<file path="src/rtl/simmem_reqack_rv_adapter.sv">
// REQ/ACK destination-side consumer: acks one word per handshake after AckDelay cycles,
// buffers it in a small FIFO and streams it out as valid/ready. Optional checks: SIMMEM_REQACK_ADAPTER_ASSERT_EN.
module simmem_reqack_rv_adapter #(
    parameter int DataWidth = 32,
    parameter int Depth     = 4,
    parameter int AckDelay  = 2
) (
    input  logic                       clk_i,
    input  logic                       rst_ni,
    input  logic                       req_i,
    input  logic [DataWidth-1:0]       data_i,
    output logic                       ack_o,
    output logic                       out_valid_o,
    input  logic                       out_ready_i,
    output logic [DataWidth-1:0]       out_data_o,
    output logic [$clog2(Depth+1)-1:0] occupancy_o
);

    localparam int PtrW = $clog2(Depth);
    localparam int OccW = $clog2(Depth+1);
    localparam int CntW = (AckDelay > 0) ? $clog2(AckDelay+1) : 1;

    localparam logic [1:0] ST_IDLE  = 2'd0;
    localparam logic [1:0] ST_DELAY = 2'd1;
    localparam logic [1:0] ST_GUARD = 2'd2;

    logic [1:0]           r_state;
    logic [CntW-1:0]      r_cnt;
    logic [DataWidth-1:0] r_mem [Depth];
    logic [PtrW-1:0]      r_wr_ptr;
    logic [PtrW-1:0]      r_rd_ptr;
    logic [OccW-1:0]      r_occ;
    logic [DataWidth-1:0] r_last;

    logic w_pop;
    logic w_space;
    logic w_cnt_done;
    logic w_push;

    // A pop in the same cycle frees a slot, so a full FIFO can still accept.
    assign w_pop      = (r_occ != '0) && out_ready_i;
    assign w_space    = (r_occ != OccW'(Depth)) || w_pop;
    assign w_cnt_done = (r_cnt == CntW'(AckDelay));
    assign w_push     = (r_state == ST_DELAY) && req_i && w_cnt_done && w_space;

    assign ack_o       = w_push;
    assign out_valid_o = (r_occ != '0);
    assign out_data_o  = (r_occ != '0) ? r_mem[r_rd_ptr] : r_last;
    assign occupancy_o = r_occ;

    always_ff @(posedge clk_i or negedge rst_ni) begin
        if (!rst_ni) begin
            r_state <= ST_IDLE;
            r_cnt   <= '0;
        end else begin
            case (r_state)
                ST_IDLE: begin
                    r_cnt <= '0;
                    if (req_i) r_state <= ST_DELAY;
                end
                ST_DELAY: begin
                    if (!req_i) begin
                        r_state <= ST_IDLE;
                        r_cnt   <= '0;
                    end else if (w_push) begin
                        r_state <= ST_GUARD;
                        r_cnt   <= '0;
                    end else if (!w_cnt_done) begin
                        r_cnt <= r_cnt + CntW'(1);
                    end
                end
                ST_GUARD: r_state <= ST_IDLE;
                default:  r_state <= ST_IDLE;
            endcase
        end
    end

    always_ff @(posedge clk_i or negedge rst_ni) begin
        if (!rst_ni) begin
            for (int i = 0; i < Depth; i++) r_mem[i] <= '0;
        end else if (w_push) begin
            r_mem[r_wr_ptr] <= data_i;
        end
    end

    always_ff @(posedge clk_i or negedge rst_ni) begin
        if (!rst_ni) begin
            r_wr_ptr <= '0;
            r_rd_ptr <= '0;
            r_occ    <= '0;
            r_last   <= '0;
        end else begin
            if (w_push) r_wr_ptr <= r_wr_ptr + PtrW'(1);
            if (w_pop) begin
                r_rd_ptr <= r_rd_ptr + PtrW'(1);
                r_last   <= r_mem[r_rd_ptr];
            end
            case ({w_push, w_pop})
                2'b10:   r_occ <= r_occ + OccW'(1);
                2'b01:   r_occ <= r_occ - OccW'(1);
                default: r_occ <= r_occ;
            endcase
        end
    end

`ifdef SIMMEM_REQACK_ADAPTER_ASSERT_EN
    a_req_held: assert property (@(posedge clk_i) disable iff (!rst_ni)
        (r_state == ST_DELAY) |-> req_i);
    a_data_stable: assert property (@(posedge clk_i) disable iff (!rst_ni)
        (r_state == ST_DELAY && req_i && $past(req_i)) |-> $stable(data_i));
    a_single_ack: assert property (@(posedge clk_i) disable iff (!rst_ni)
        ack_o |=> !ack_o);
    a_no_overflow: assert property (@(posedge clk_i) disable iff (!rst_ni)
        (w_push && r_occ == OccW'(Depth)) |-> w_pop);
    a_no_underflow: assert property (@(posedge clk_i) disable iff (!rst_ni)
        (out_valid_o && out_ready_i) |-> (r_occ != '0));
`endif

endmodule

</file>
<file path="config.mk">
export PLATFORM = asap7
export DESIGN_NAME = simmem_reqack_rv_adapter
export DESIGN_NICKNAME = d
export VERILOG_FILES = /design/src/rtl/simmem_reqack_rv_adapter.sv
export SDC_FILE = /design/constraint.sdc
export NUM_CORES = 1
export LEC_CHECK = 0
export BUFFER_PORTS_ARGS = -buffer_cell BUFx2_ASAP7_75t_R
export CAP_MARGIN = 10
export CORE_UTILIZATION = 49
export CORNER = BC
export CTS_BUF_LIST = BUFx8_ASAP7_75t_R BUFx16f_ASAP7_75t_R
export DETAILED_ROUTE_END_ITERATION = 6
export PLACE_DENSITY_LB_ADDON = 0.25
export RECOVER_POWER = 25
export SKIP_CTS_REPAIR_TIMING = 1
export SLEW_MARGIN = 20
export SYNTH_ARGS = -nofsm -noshare
export SYNTH_HDL_FRONTEND = slang
export SYNTH_SLANG_ARGS = --single-unit
</file>
<file path="constraint.sdc">
# times in ps, capacitances in fF
create_clock -name clk_i -period 200 [get_ports clk_i]
set_input_delay 40 -clock clk_i [delete_from_list [all_inputs] [get_ports clk_i]]
set_output_delay 40 -clock clk_i [all_outputs]
set_load 0.5 [all_outputs]
</file>
==> run summary, run 1 <==
Cells after DPL -> 1337
Critical path arrival -> 234 ps
Sw Pwr -> 0.00203 W
Area contributors post-synth -> DFFASRHQNx1 47%, AND4x1 9.7%, AO21x1 7.3%
Clk Latency, worst-skew pair -> 60 ps
Clock Path Buffers -> 2
Least-Margin Pin Slew -> 128 ps
Setup tns final -> -3869 ps
Routed length per instance -> 2.25 um
CP cell instances -> BUFx3, BUFx6f, NAND2x1, OA211x2, AO21x1, OA21x2, BUFx2
Pre-CTS setup slack -> -8.85 ps
Fin. Hold Viols -> 0
Synth top area share -> 47.3%
Fmax -> 3.65 GHz
Part of the power in the clock network -> 25.9%
Hpwl dp -> 1.97 mm
Die W -> 18.7 um
Slew headroom -> 60.0%
Area growth syn-to-layout -> 24.9%
DP Area -> 154 sq um
Mapped cell area -> 137 sq um
Clock sinks -> 171
Synth cell types -> 33
Final Power -> 0.00547 W
TritonCTS clock tree -> done
Async set-reset flop share out of synthesis -> 100%
Reg2reg path depth -> 9
Leakage power -> 102 nW
Critical path class -> flip-flop to output pin
FF-to-FF setup slack -> -15 ps
PortBufs -> 72
Die ar. -> 350 sq um
Seq/Total Area, Yosys -> 47.3%
H-tree depth -> 4
DRT M2 WL -> 1.12 mm
Layout cell share with drive strength beyond 1 -> 33.5%
Slowest-stage cell, CP -> DFFASRHQNx1
Number of diodes -> 0
Post-route minimum period -> 274 ps
DR vias -> 10300
Gpl congestion -> 0.556
Starting DRT DRC Count -> 282
Setup ws final -> -73.6 ps
Worst reg2reg path endpoint -> r_mem[55]$_DFFE_PN0P_
CP max stage delay -> 45 ps
Num CTS Buffers -> 17
CTS clock-pin slew for the worst setup and hold paths -> 12 ps
First-pass GRT wire length -> 4.57 mm
Logic gate share of total power -> 48.2%
DR vias/cell -> 7.26
Most instantiated cells after synthesis -> 171 x DFFASRHQNx1, 138 x INVx1, 130 x AND4x1
CP Launch Type -> flip-flop
Yosys reg bits -> 171
Vias in the first global route -> 8863
Congestion Overflow GR -> 0
Hold Crit Start -> data_i[2]
Final Cycle Share -> 137%
Main flop type after synthesis -> DFFASRHQNx1
RR Startpoint -> occupancy_o[0]$_DFFE_PN0P_
Power density cells -> 32000 nW/um^2
I/O pin total -> 73
Die Height -> 18.7 um
M4 wire length -> 402 um
CTS Root Cell -> BUFx8
Largest net degree at the start of global routing -> 49
Slew Limit Fails -> 0
Switching Fraction -> 37.1%
Finish-stage setup viols -> 189
Synth area leader -> DFFASRHQNx1
Setup crit start -> r_rd_ptr[0]$_DFFE_PN0P_
P_int -> 0.00344 W
DR WL M3 -> 1.60 mm
Most frequent cell after synthesis -> DFFASRHQNx1
Max cap viols -> 0
Seq pwr share -> 25.9%
Post-route cell area -> 171 sq um
VDD IR max -> 21.0 mV
Core area -> 275 sq um
Crit path max fanout -> 17
Failing checks -> setup timing
Worst hold path type -> input port to flip-flop
Rows -> 61
Synth warn -> 1
Tot GR Track Use -> 10.2%
Syn_area_per_cell -> 0.139 sq um
TritonRoute pass-1 iters -> 4
Final setup skew -> 5.22 ps
Critical Path End -> out_data_o[3]
Req. time, crit path -> 160 ps
Fin nets -> 1321
Mapped Cells -> 987
Initial Util -> 49.8%
Routed Antenna Nets -> 0
CP Capture Type -> output pin
Final Instance Count excl. Fillers -> 1419
Status -> complete, but fails checks
RSZ-0062 raised after global routing -> yes
Total Wirelength -> 3.19 mm
DR DRC count -> 0
[cell type report]
cell class	count	area [sq um]
multi-input combinational	586	58.8
timing repair buffer	199	22.6
tap	122	3.56
tie	171	7.48
fill	1426	104
clock buffer	17	5.31
clock inverter	14	2.38
sequential	171	64.8
inverter	139	6.12
[state kept, by name, indices dropped and copies added (netlist names)]
register,flops
occupancy_o,3
r_cnt,2
r_last,32
r_mem,128
r_rd_ptr,2
r_state,2
r_wr_ptr,2
[per-layer routing]
layer  global-route usage (%)  up-vias  share of wire [%]
M1                          -     3777                  -
M5                       2.02        0                1.9
M4                       2.78       77                 13
M7                          0        -                  0
M3                       20.7      713                 50
M2                       24.7     5741                 35
M6                          0        0                  0
[power by group through the flow]
stage	sequential (W)	combinational (W)	clock [W]
floorplan	0.00141	0.00181	0
global placement	0.00142	0.00237	0
detailed placement	0.00143	0.00239	0
CTS	0.00141	0.00240	0.00143
global route	0.00143	0.00276	0.00147
finish	0.00141	0.00264	0.00142
[cell families (layout without fill, tap and decap cells)]
group	count (synthesis)	count (layout)	share of synthesized area (%)
AOI/OAI and AO/OA	294	294	21.2
xor gates and xnor gates	6	6	0.714
buffers and inverters	229	369	10.2
DFF	171	171	47.3
other	1	171	0.0319
and+or+nand+nor	286	286	20.5
[stage by stage]
step | utilization [%] | hold WS (ps)
floorplan | - | 23.1
CTS | 58.9 | -12.7
detailed placement | 56.1 | 45.7
global placement | 56.1 | 44.7
global route | 62.2 | 2.33
finish | 62.2 | 4.81
[critical path, delay by kind of cell, from the launching register on]
kind	cells	cell delay, ps
AOI/OAI and AO/OA	3	62
DFF	1	45
and+or+nand+nor	1	8
buffers and inverters	3	53
[how the worst min path moves through the flow]
stage               cells after the start  slack (ps)                    endpoint
global placement                        1          45        r_cnt[0]$_DFFE_PN0P_
finish                                  3           5        r_mem[2]$_DFFE_PN0P_
floorplan                               0          23  occupancy_o[0]$_DFFE_PN0P_
global route                            3           2        r_mem[1]$_DFFE_PN0P_
detailed placement                      1          46        r_cnt[0]$_DFFE_PN0P_
CTS                                     1         -13        r_cnt[1]$_DFFE_PN0P_
[layout by cell type (no fill, tap or decap), types with 2 or more instances in the layout]
cell type / instances
AND2x2: 3
AND4x1: 130
AO21x1: 114
AO21x2: 78
BUFx12f: 16
BUFx16f: 16
BUFx2: 71
BUFx3: 51
BUFx4f: 4
BUFx6f: 56
CKINVDCx5p33: 5
DFFASRHQNx1: 171
INVx1: 136
INVx2: 3
INVx3: 4
INVx4: 2
INVx5: 3
NAND2x1: 91
NAND2x2: 9
NAND3x2: 4
NOR2x1: 35
OA211x2: 32
OA21x2: 65
OAI21x1: 2
OR3x1: 3
OR4x1: 4
TIEHIx1: 171
XNOR2x2: 5
Power figures use the tool's default switching activity.
==> run 2: changes to the inputs <==
- GPL_ROUTABILITY_DRIVEN: not set -> 0
- SKIP_CTS_REPAIR_TIMING: 1 -> not set
==> run 2 against run 1 <==
The run still ends with setup timing unresolved. Cell count down 0.92%. Sequential share of layout area up 0.48 points. Combinational power down 3%. Clock skew up 1.2 ps. Setup slack better by 0.32 ps. Final area fell by 1.3%. Non-clock buffer count decreased by 13. Largest cell class unchanged. Via count decreased by 1.7%. Utilization down 0.79 points. Highest routed layer unchanged.
==> run summary, run 2 (synthesis gave the netlist of run 1 again) <==
Final Instance Count excl. Fillers -> 1406
Final Cycle Share -> 137%
Post-route minimum period -> 273 ps
Hold Worst Slack -> 3.21 ps
DR DRC count -> 0
TritonRoute pass-1 iters -> 4
Least-Margin Pin Slew -> 120 ps
First-pass GRT wire length -> 4.64 mm
CP Capture Type -> output pin
WHS Path Cells -> 3
Status -> complete, but fails checks
Hold endpoint -> r_mem[1]$_DFFE_PN0P_
CP Launch Type -> flip-flop
Clock Path Buffers -> 2
Fin nets -> 1308
Filler Cell Count -> 1443
Crit path max fanout -> 19
Finish-stage setup viols -> 160
Core area -> 275 sq um
Die ar. -> 350 sq um
Congestion Overflow GR -> 0
Area growth syn-to-layout -> 23.4%
Die Height -> 18.7 um
Critical path class -> flip-flop to output pin
Clock sinks -> 171
Fmax -> 3.66 GHz
Max reg flops -> 128
Layout cell share with drive strength beyond 1 -> 32.5%
Slew headroom -> 62.5%
Req. time, crit path -> 160 ps
Slew Limit Fails -> 0
Worst reg2reg path endpoint -> r_mem[26]$_DFFE_PN0P_
Setup ws final -> -73.3 ps
PortBufs -> 72
DR vias/cell -> 7.20
Num CTS Buffers -> 17
Worst hold path type -> input port to flip-flop
TritonCTS clock tree -> done
Pre-CTS setup slack -> -8.85 ps
H-tree depth -> 4
Hpwl dp -> 1.97 mm
Critical path arrival -> 233 ps
Fin. Hold Viols -> 0
Routed Antenna Nets -> 0
I/O pin total -> 73
Clk Latency, worst-skew pair -> 62 ps
Final setup skew -> 6.41 ps
Vias in the first global route -> 8941
Hold Crit Start -> data_i[1]
Failing checks -> setup timing
Largest reg by FF count -> r_mem
Total Wirelength -> 3.11 mm
CTS clock-pin slew for the worst setup and hold paths -> 14 ps
RR Startpoint -> occupancy_o[0]$_DFFE_PN0P_
Starting DRT DRC Count -> 266
DR vias -> 10100
Leakage power -> 99.1 nW
CTS Root Cell -> BUFx8
Number of diodes -> 0
Rows -> 61
Post-layout util -> 61.5%
RSZ-0062 raised after global routing -> yes
Power density cells -> 31900 nW/um^2
Tot GR Track Use -> 10.4%
FF-to-FF setup slack -> -14 ps
Reg2reg path depth -> 9
Die W -> 18.7 um
Largest net degree at the start of global routing -> 49
Initial Util -> 49.8%
Most frequent cells in the layout -> 171 x DFFASRHQNx1, 171 x TIEHIx1, 136 x INVx1, 130 x AND4x1, 112 x AO21x1
VDD IR max -> 21.1 mV
Routed length per instance -> 2.21 um
Cells after DPL -> 1337
Max cap viols -> 0
[run 2: cell types whose count changed in the layout (fill, tap and decap cells not counted)]
cell / delta
BUFx3: +2
NAND2x2: -7
BUFx12f: -3
INVx4: +1
AO21x2: +2
AO21x1: -2
BUFx4: -1
BUFx6f: -4
NAND2x1: +7
BUFx2: -7
INVx2: -1
[run 2: how the worst max path moves through the flow]
stage	from	to	slack [ps]	cells after the start
final	r_rd_ptr[0]$_DFFE_PN0P_	out_data_o[6]	-73	7
after global routing	r_rd_ptr[0]$_DFFE_PN0P_	out_data_o[6]	-81	7
after CTS	r_rd_ptr[0]$_DFFE_PN0P_	out_data_o[6]	-72	7
after detailed placement	r_rd_ptr[0]$_DFFE_PN0P_	out_data_o[6]	-9	7
after global placement	r_rd_ptr[0]$_DFFE_PN0P_	out_data_o[6]	-8	7
after floorplan	r_rd_ptr[0]$_DFFE_PN0P_	out_data_o[11]	0.7	7
[run 2: what timing repair did]
action                                  CTS  global route
hold endpoints to repair                 22             0
endpoints found under the setup margin   36           174
setup buffers                             9            12
resized for setup                        41            67
hold buffers                              3             0
cloned                                    2            15
pin swaps                                37            10
[run 2: cell type report]
class	count	area [sq um]	area share (%)
sequential	171	64.8	38.4
multi-input combinational	586	58.4	34.6
timing repair buffer	186	20.8	12.3
tie	171	7.48	4.43
inverter	139	6.15	3.64
clock buffer	17	5.31	3.14
tap	122	3.56	2.11
clock inverter	14	2.38	1.41
[run 2: worst max-delay path, cell delays in order (launching register included)]
cell and delay [ps]:
DFFASRHQNx1 45, BUFx3 23, BUFx12f 18, NAND2x1 7, OA211x2 25, AO21x1 18
OA21x2 18, BUFx2 13
[run 2: per-stage QoR]
stage	total power [W]	area (sq um)	TNS, ps
floorplan	0.00322	144	0
global placement	0.00379	154	-180
detailed placement	0.00382	154	-201
CTS	0.00536	164	-2385
global route	0.00557	169	-4190
finish	0.00538	169	-3276
[run 2: metal layers]
layer | global-route usage (%) | wire, um | vias to the layer above
M1 | - | - | 3750
M2 | 25.1 | 1120 | 5622
M3 | 21.2 | 1560 | 682
M4 | 2.71 | 374 | 74
M5 | 2.02 | 56 | 0
M6 | 0 | 0 | 0
M7 | 0 | 0 | -
[run 2: report_power, final]
| group | switching, W | internal (W) | total, W | leakage [nW] |
|---|---|---|---|---|
| logic | 0.00121 | 0.00135 | 0.00256 | 74.7 |
| registers | 0.000172 | 0.00123 | 0.00140 | 18.0 |
| clock network | 0.000609 | 0.000812 | 0.00142 | 6.41 |
| total | 0.00199 | 0.00339 | 0.00538 | 99.1 |
==> run 3: changes to the inputs <==
- CTS_BUF_LIST: BUFx8_ASAP7_75t_R BUFx16f_ASAP7_75t_R -> BUFx8_ASAP7_75t_R
- TNS_END_PERCENT: not set -> 100
==> run 3 against run 2 <==
The run still ends with setup timing unresolved. Worst hold slack gained 9.8 ps. Final area shrank 0.19%. Sequential power is essentially flat. Fmax grew 4.0%. Global-route usage shrank 0.13 points. Clock power shrank 32%. Register-to-register slack lost 14 ps. Flip-flop and latch count is the same. Utilization shrank 0.12 points. Clock skew shrank 2.0 ps. Setup slack gained 10 ps. Largest power group unchanged. Highest routed layer unchanged.
==> run summary, run 3 (synthesis gave the netlist of run 1 again) <==
Critical path class -> flip-flop to output pin
Cells after DPL -> 1337
CTS Root Cell -> BUFx8
Max cap viols -> 0
Leakage power -> 102 nW
Power density cells -> 29200 nW/um^2
DR vias/cell -> 7.31
Slew headroom -> 63.0%
Reg area -> 64.8 sq um
Area growth syn-to-layout -> 23.1%
Starting DRT DRC Count -> 269
Req. time, crit path -> 160 ps
Part of the power in the clock network -> 19.6%
Largest net degree at the start of global routing -> 49
Most frequent cells in the layout -> 171 x DFFASRHQNx1, 171 x TIEHIx1, 137 x INVx1, 130 x AND4x1, 112 x AO21x1
Crit path max fanout -> 6
Largest reg by FF count -> r_mem
Finish-stage setup viols -> 159
TritonRoute pass-1 iters -> 4
Pre-CTS setup slack -> -8.85 ps
Routed Antenna Nets -> 0
Hpwl dp -> 1.97 mm
Least-Margin Pin Slew -> 119 ps
Max reg flops -> 128
Sw Pwr -> 0.00191 W
Layout cell share with drive strength beyond 1 -> 32.9%
Seq pwr share -> 28.5%
Status -> complete, but fails checks
Failing checks -> setup timing
CP Capture Type -> output pin
Tot GR Track Use -> 10.3%
Area occupied by multi-input gates -> 58.4 sq um
Routed length per instance -> 2.25 um
TritonCTS clock tree -> done
Congestion Overflow GR -> 0
Total Wirelength -> 3.18 mm
Die W -> 18.7 um
DR vias -> 10400
Logic gate share of total power -> 51.9%
Rows -> 61
CTS clock-pin slew for the worst setup and hold paths -> 17 ps
P_int -> 0.00301 W
Clk Latency, worst-skew pair -> 50 ps
Post-route minimum period -> 263 ps
Final Cycle Share -> 131%
Vias in the first global route -> 8930
H-tree depth -> 4
DR DRC count -> 0
Fmax -> 3.80 GHz
Slew Limit Fails -> 0
RSZ-0062 raised after global routing -> yes
Switching Fraction -> 38.9%
Fin nets -> 1318
Clock sinks -> 171
Number of diodes -> 0
Initial Util -> 49.8%
Clock Path Buffers -> 2
Final Power -> 0.00492 W
Critical path arrival -> 223 ps
First-pass GRT wire length -> 4.60 mm
Final setup skew -> 4.37 ps
Worst hold path type -> input port to flip-flop
VDD IR max -> 16.0 mV
Post-layout util -> 61.3%
Final Instance Count excl. Fillers -> 1416
PortBufs -> 72
Setup ws final -> -62.9 ps
Num CTS Buffers -> 17
I/O pin total -> 73
Fin. Hold Viols -> 0
CP Launch Type -> flip-flop
Die ar. -> 350 sq um
Filler Cell Count -> 1435
Die Height -> 18.7 um
Core area -> 275 sq um
run 3: cell type report:
class	count	share of cell area [%]
flip-flops and latches	171	38.5
tie cells	171	4.44
clock inverters	14	1.41
repair buffers	196	13.5
well taps	122	2.11
inverters	139	3.64
multi-input cells	586	34.7
clock buffers	17	1.76
run 3: routing by layer:
| layer | vias up | GRT usage (%) | wire length (um) |
|---|---|---|---|
| M1 | 3770 | - | - |
| M2 | 5734 | 24.9 | 1130 |
| M3 | 782 | 20.8 | 1590 |
| M4 | 66 | 2.88 | 408 |
| M5 | 0 | 1.88 | 61 |
| M6 | 0 | 0 | 0 |
| M7 | - | 0 | 0 |
run 3: path summary, 6_finish.rpt:
path                                             from                    end  slack [ps]  cells after the start
max                           r_rd_ptr[0]$_DFFE_PN0P_         out_data_o[18]         -63                      8
min                                         data_i[4]   r_mem[4]$_DFFE_PN0P_          13                      3
max reg2reg                occupancy_o[0]$_DFFE_PN0P_  r_mem[48]$_DFFE_PN0P_         -29                     10
min reg2reg                      r_cnt[0]$_DFFE_PN0P_   r_cnt[0]$_DFFE_PN0P_          45                      1
max in group asynchronous                      rst_ni  r_last[8]$_DFFE_PN0P_          91                      3
min in group asynchronous                      rst_ni   r_cnt[0]$_DFFE_PN0P_          14                      2
run 3: per-stage QoR:
stage	hold WS, ps	setup TNS (ps)	cell area (sq um)
after detailed placement	45.7	-201	154
after floorplan	23.1	0	144
after CTS	8.17	-1969	161
final	13.0	-4198	169
after global routing	12.3	-4983	169
after global placement	44.7	-180	154
run 3: critical path, cell delays in order, from the launching register on:
cell and delay [ps]:
DFFASRHQNx1 46, BUFx3 16, BUFx6f 14, BUFx6f 16
NAND2x1 7, OA211x2 26, AO21x1 18, OA21x2 18
BUFx3 12
run 3: power groups by stage:
stage / Combinational (W) / Sequential (W) / Clock [W]
after floorplan: 0.00181 / 0.00141 / 0
after global placement: 0.00237 / 0.00142 / 0
after detailed placement: 0.00239 / 0.00143 / 0
after CTS: 0.00250 / 0.00140 / 0.000967
after global routing: 0.00268 / 0.00141 / 0.00100
final: 0.00255 / 0.00140 / 0.000966
run 3: repair_timing:
item,in CTS,in global routing
setup buffers,7,16
hold endpoints to repair,8,0
hold buffers,1,0
pin swaps,10,114
setup endpoints to repair,34,158
cloned,2,23
gates resized for setup,27,94
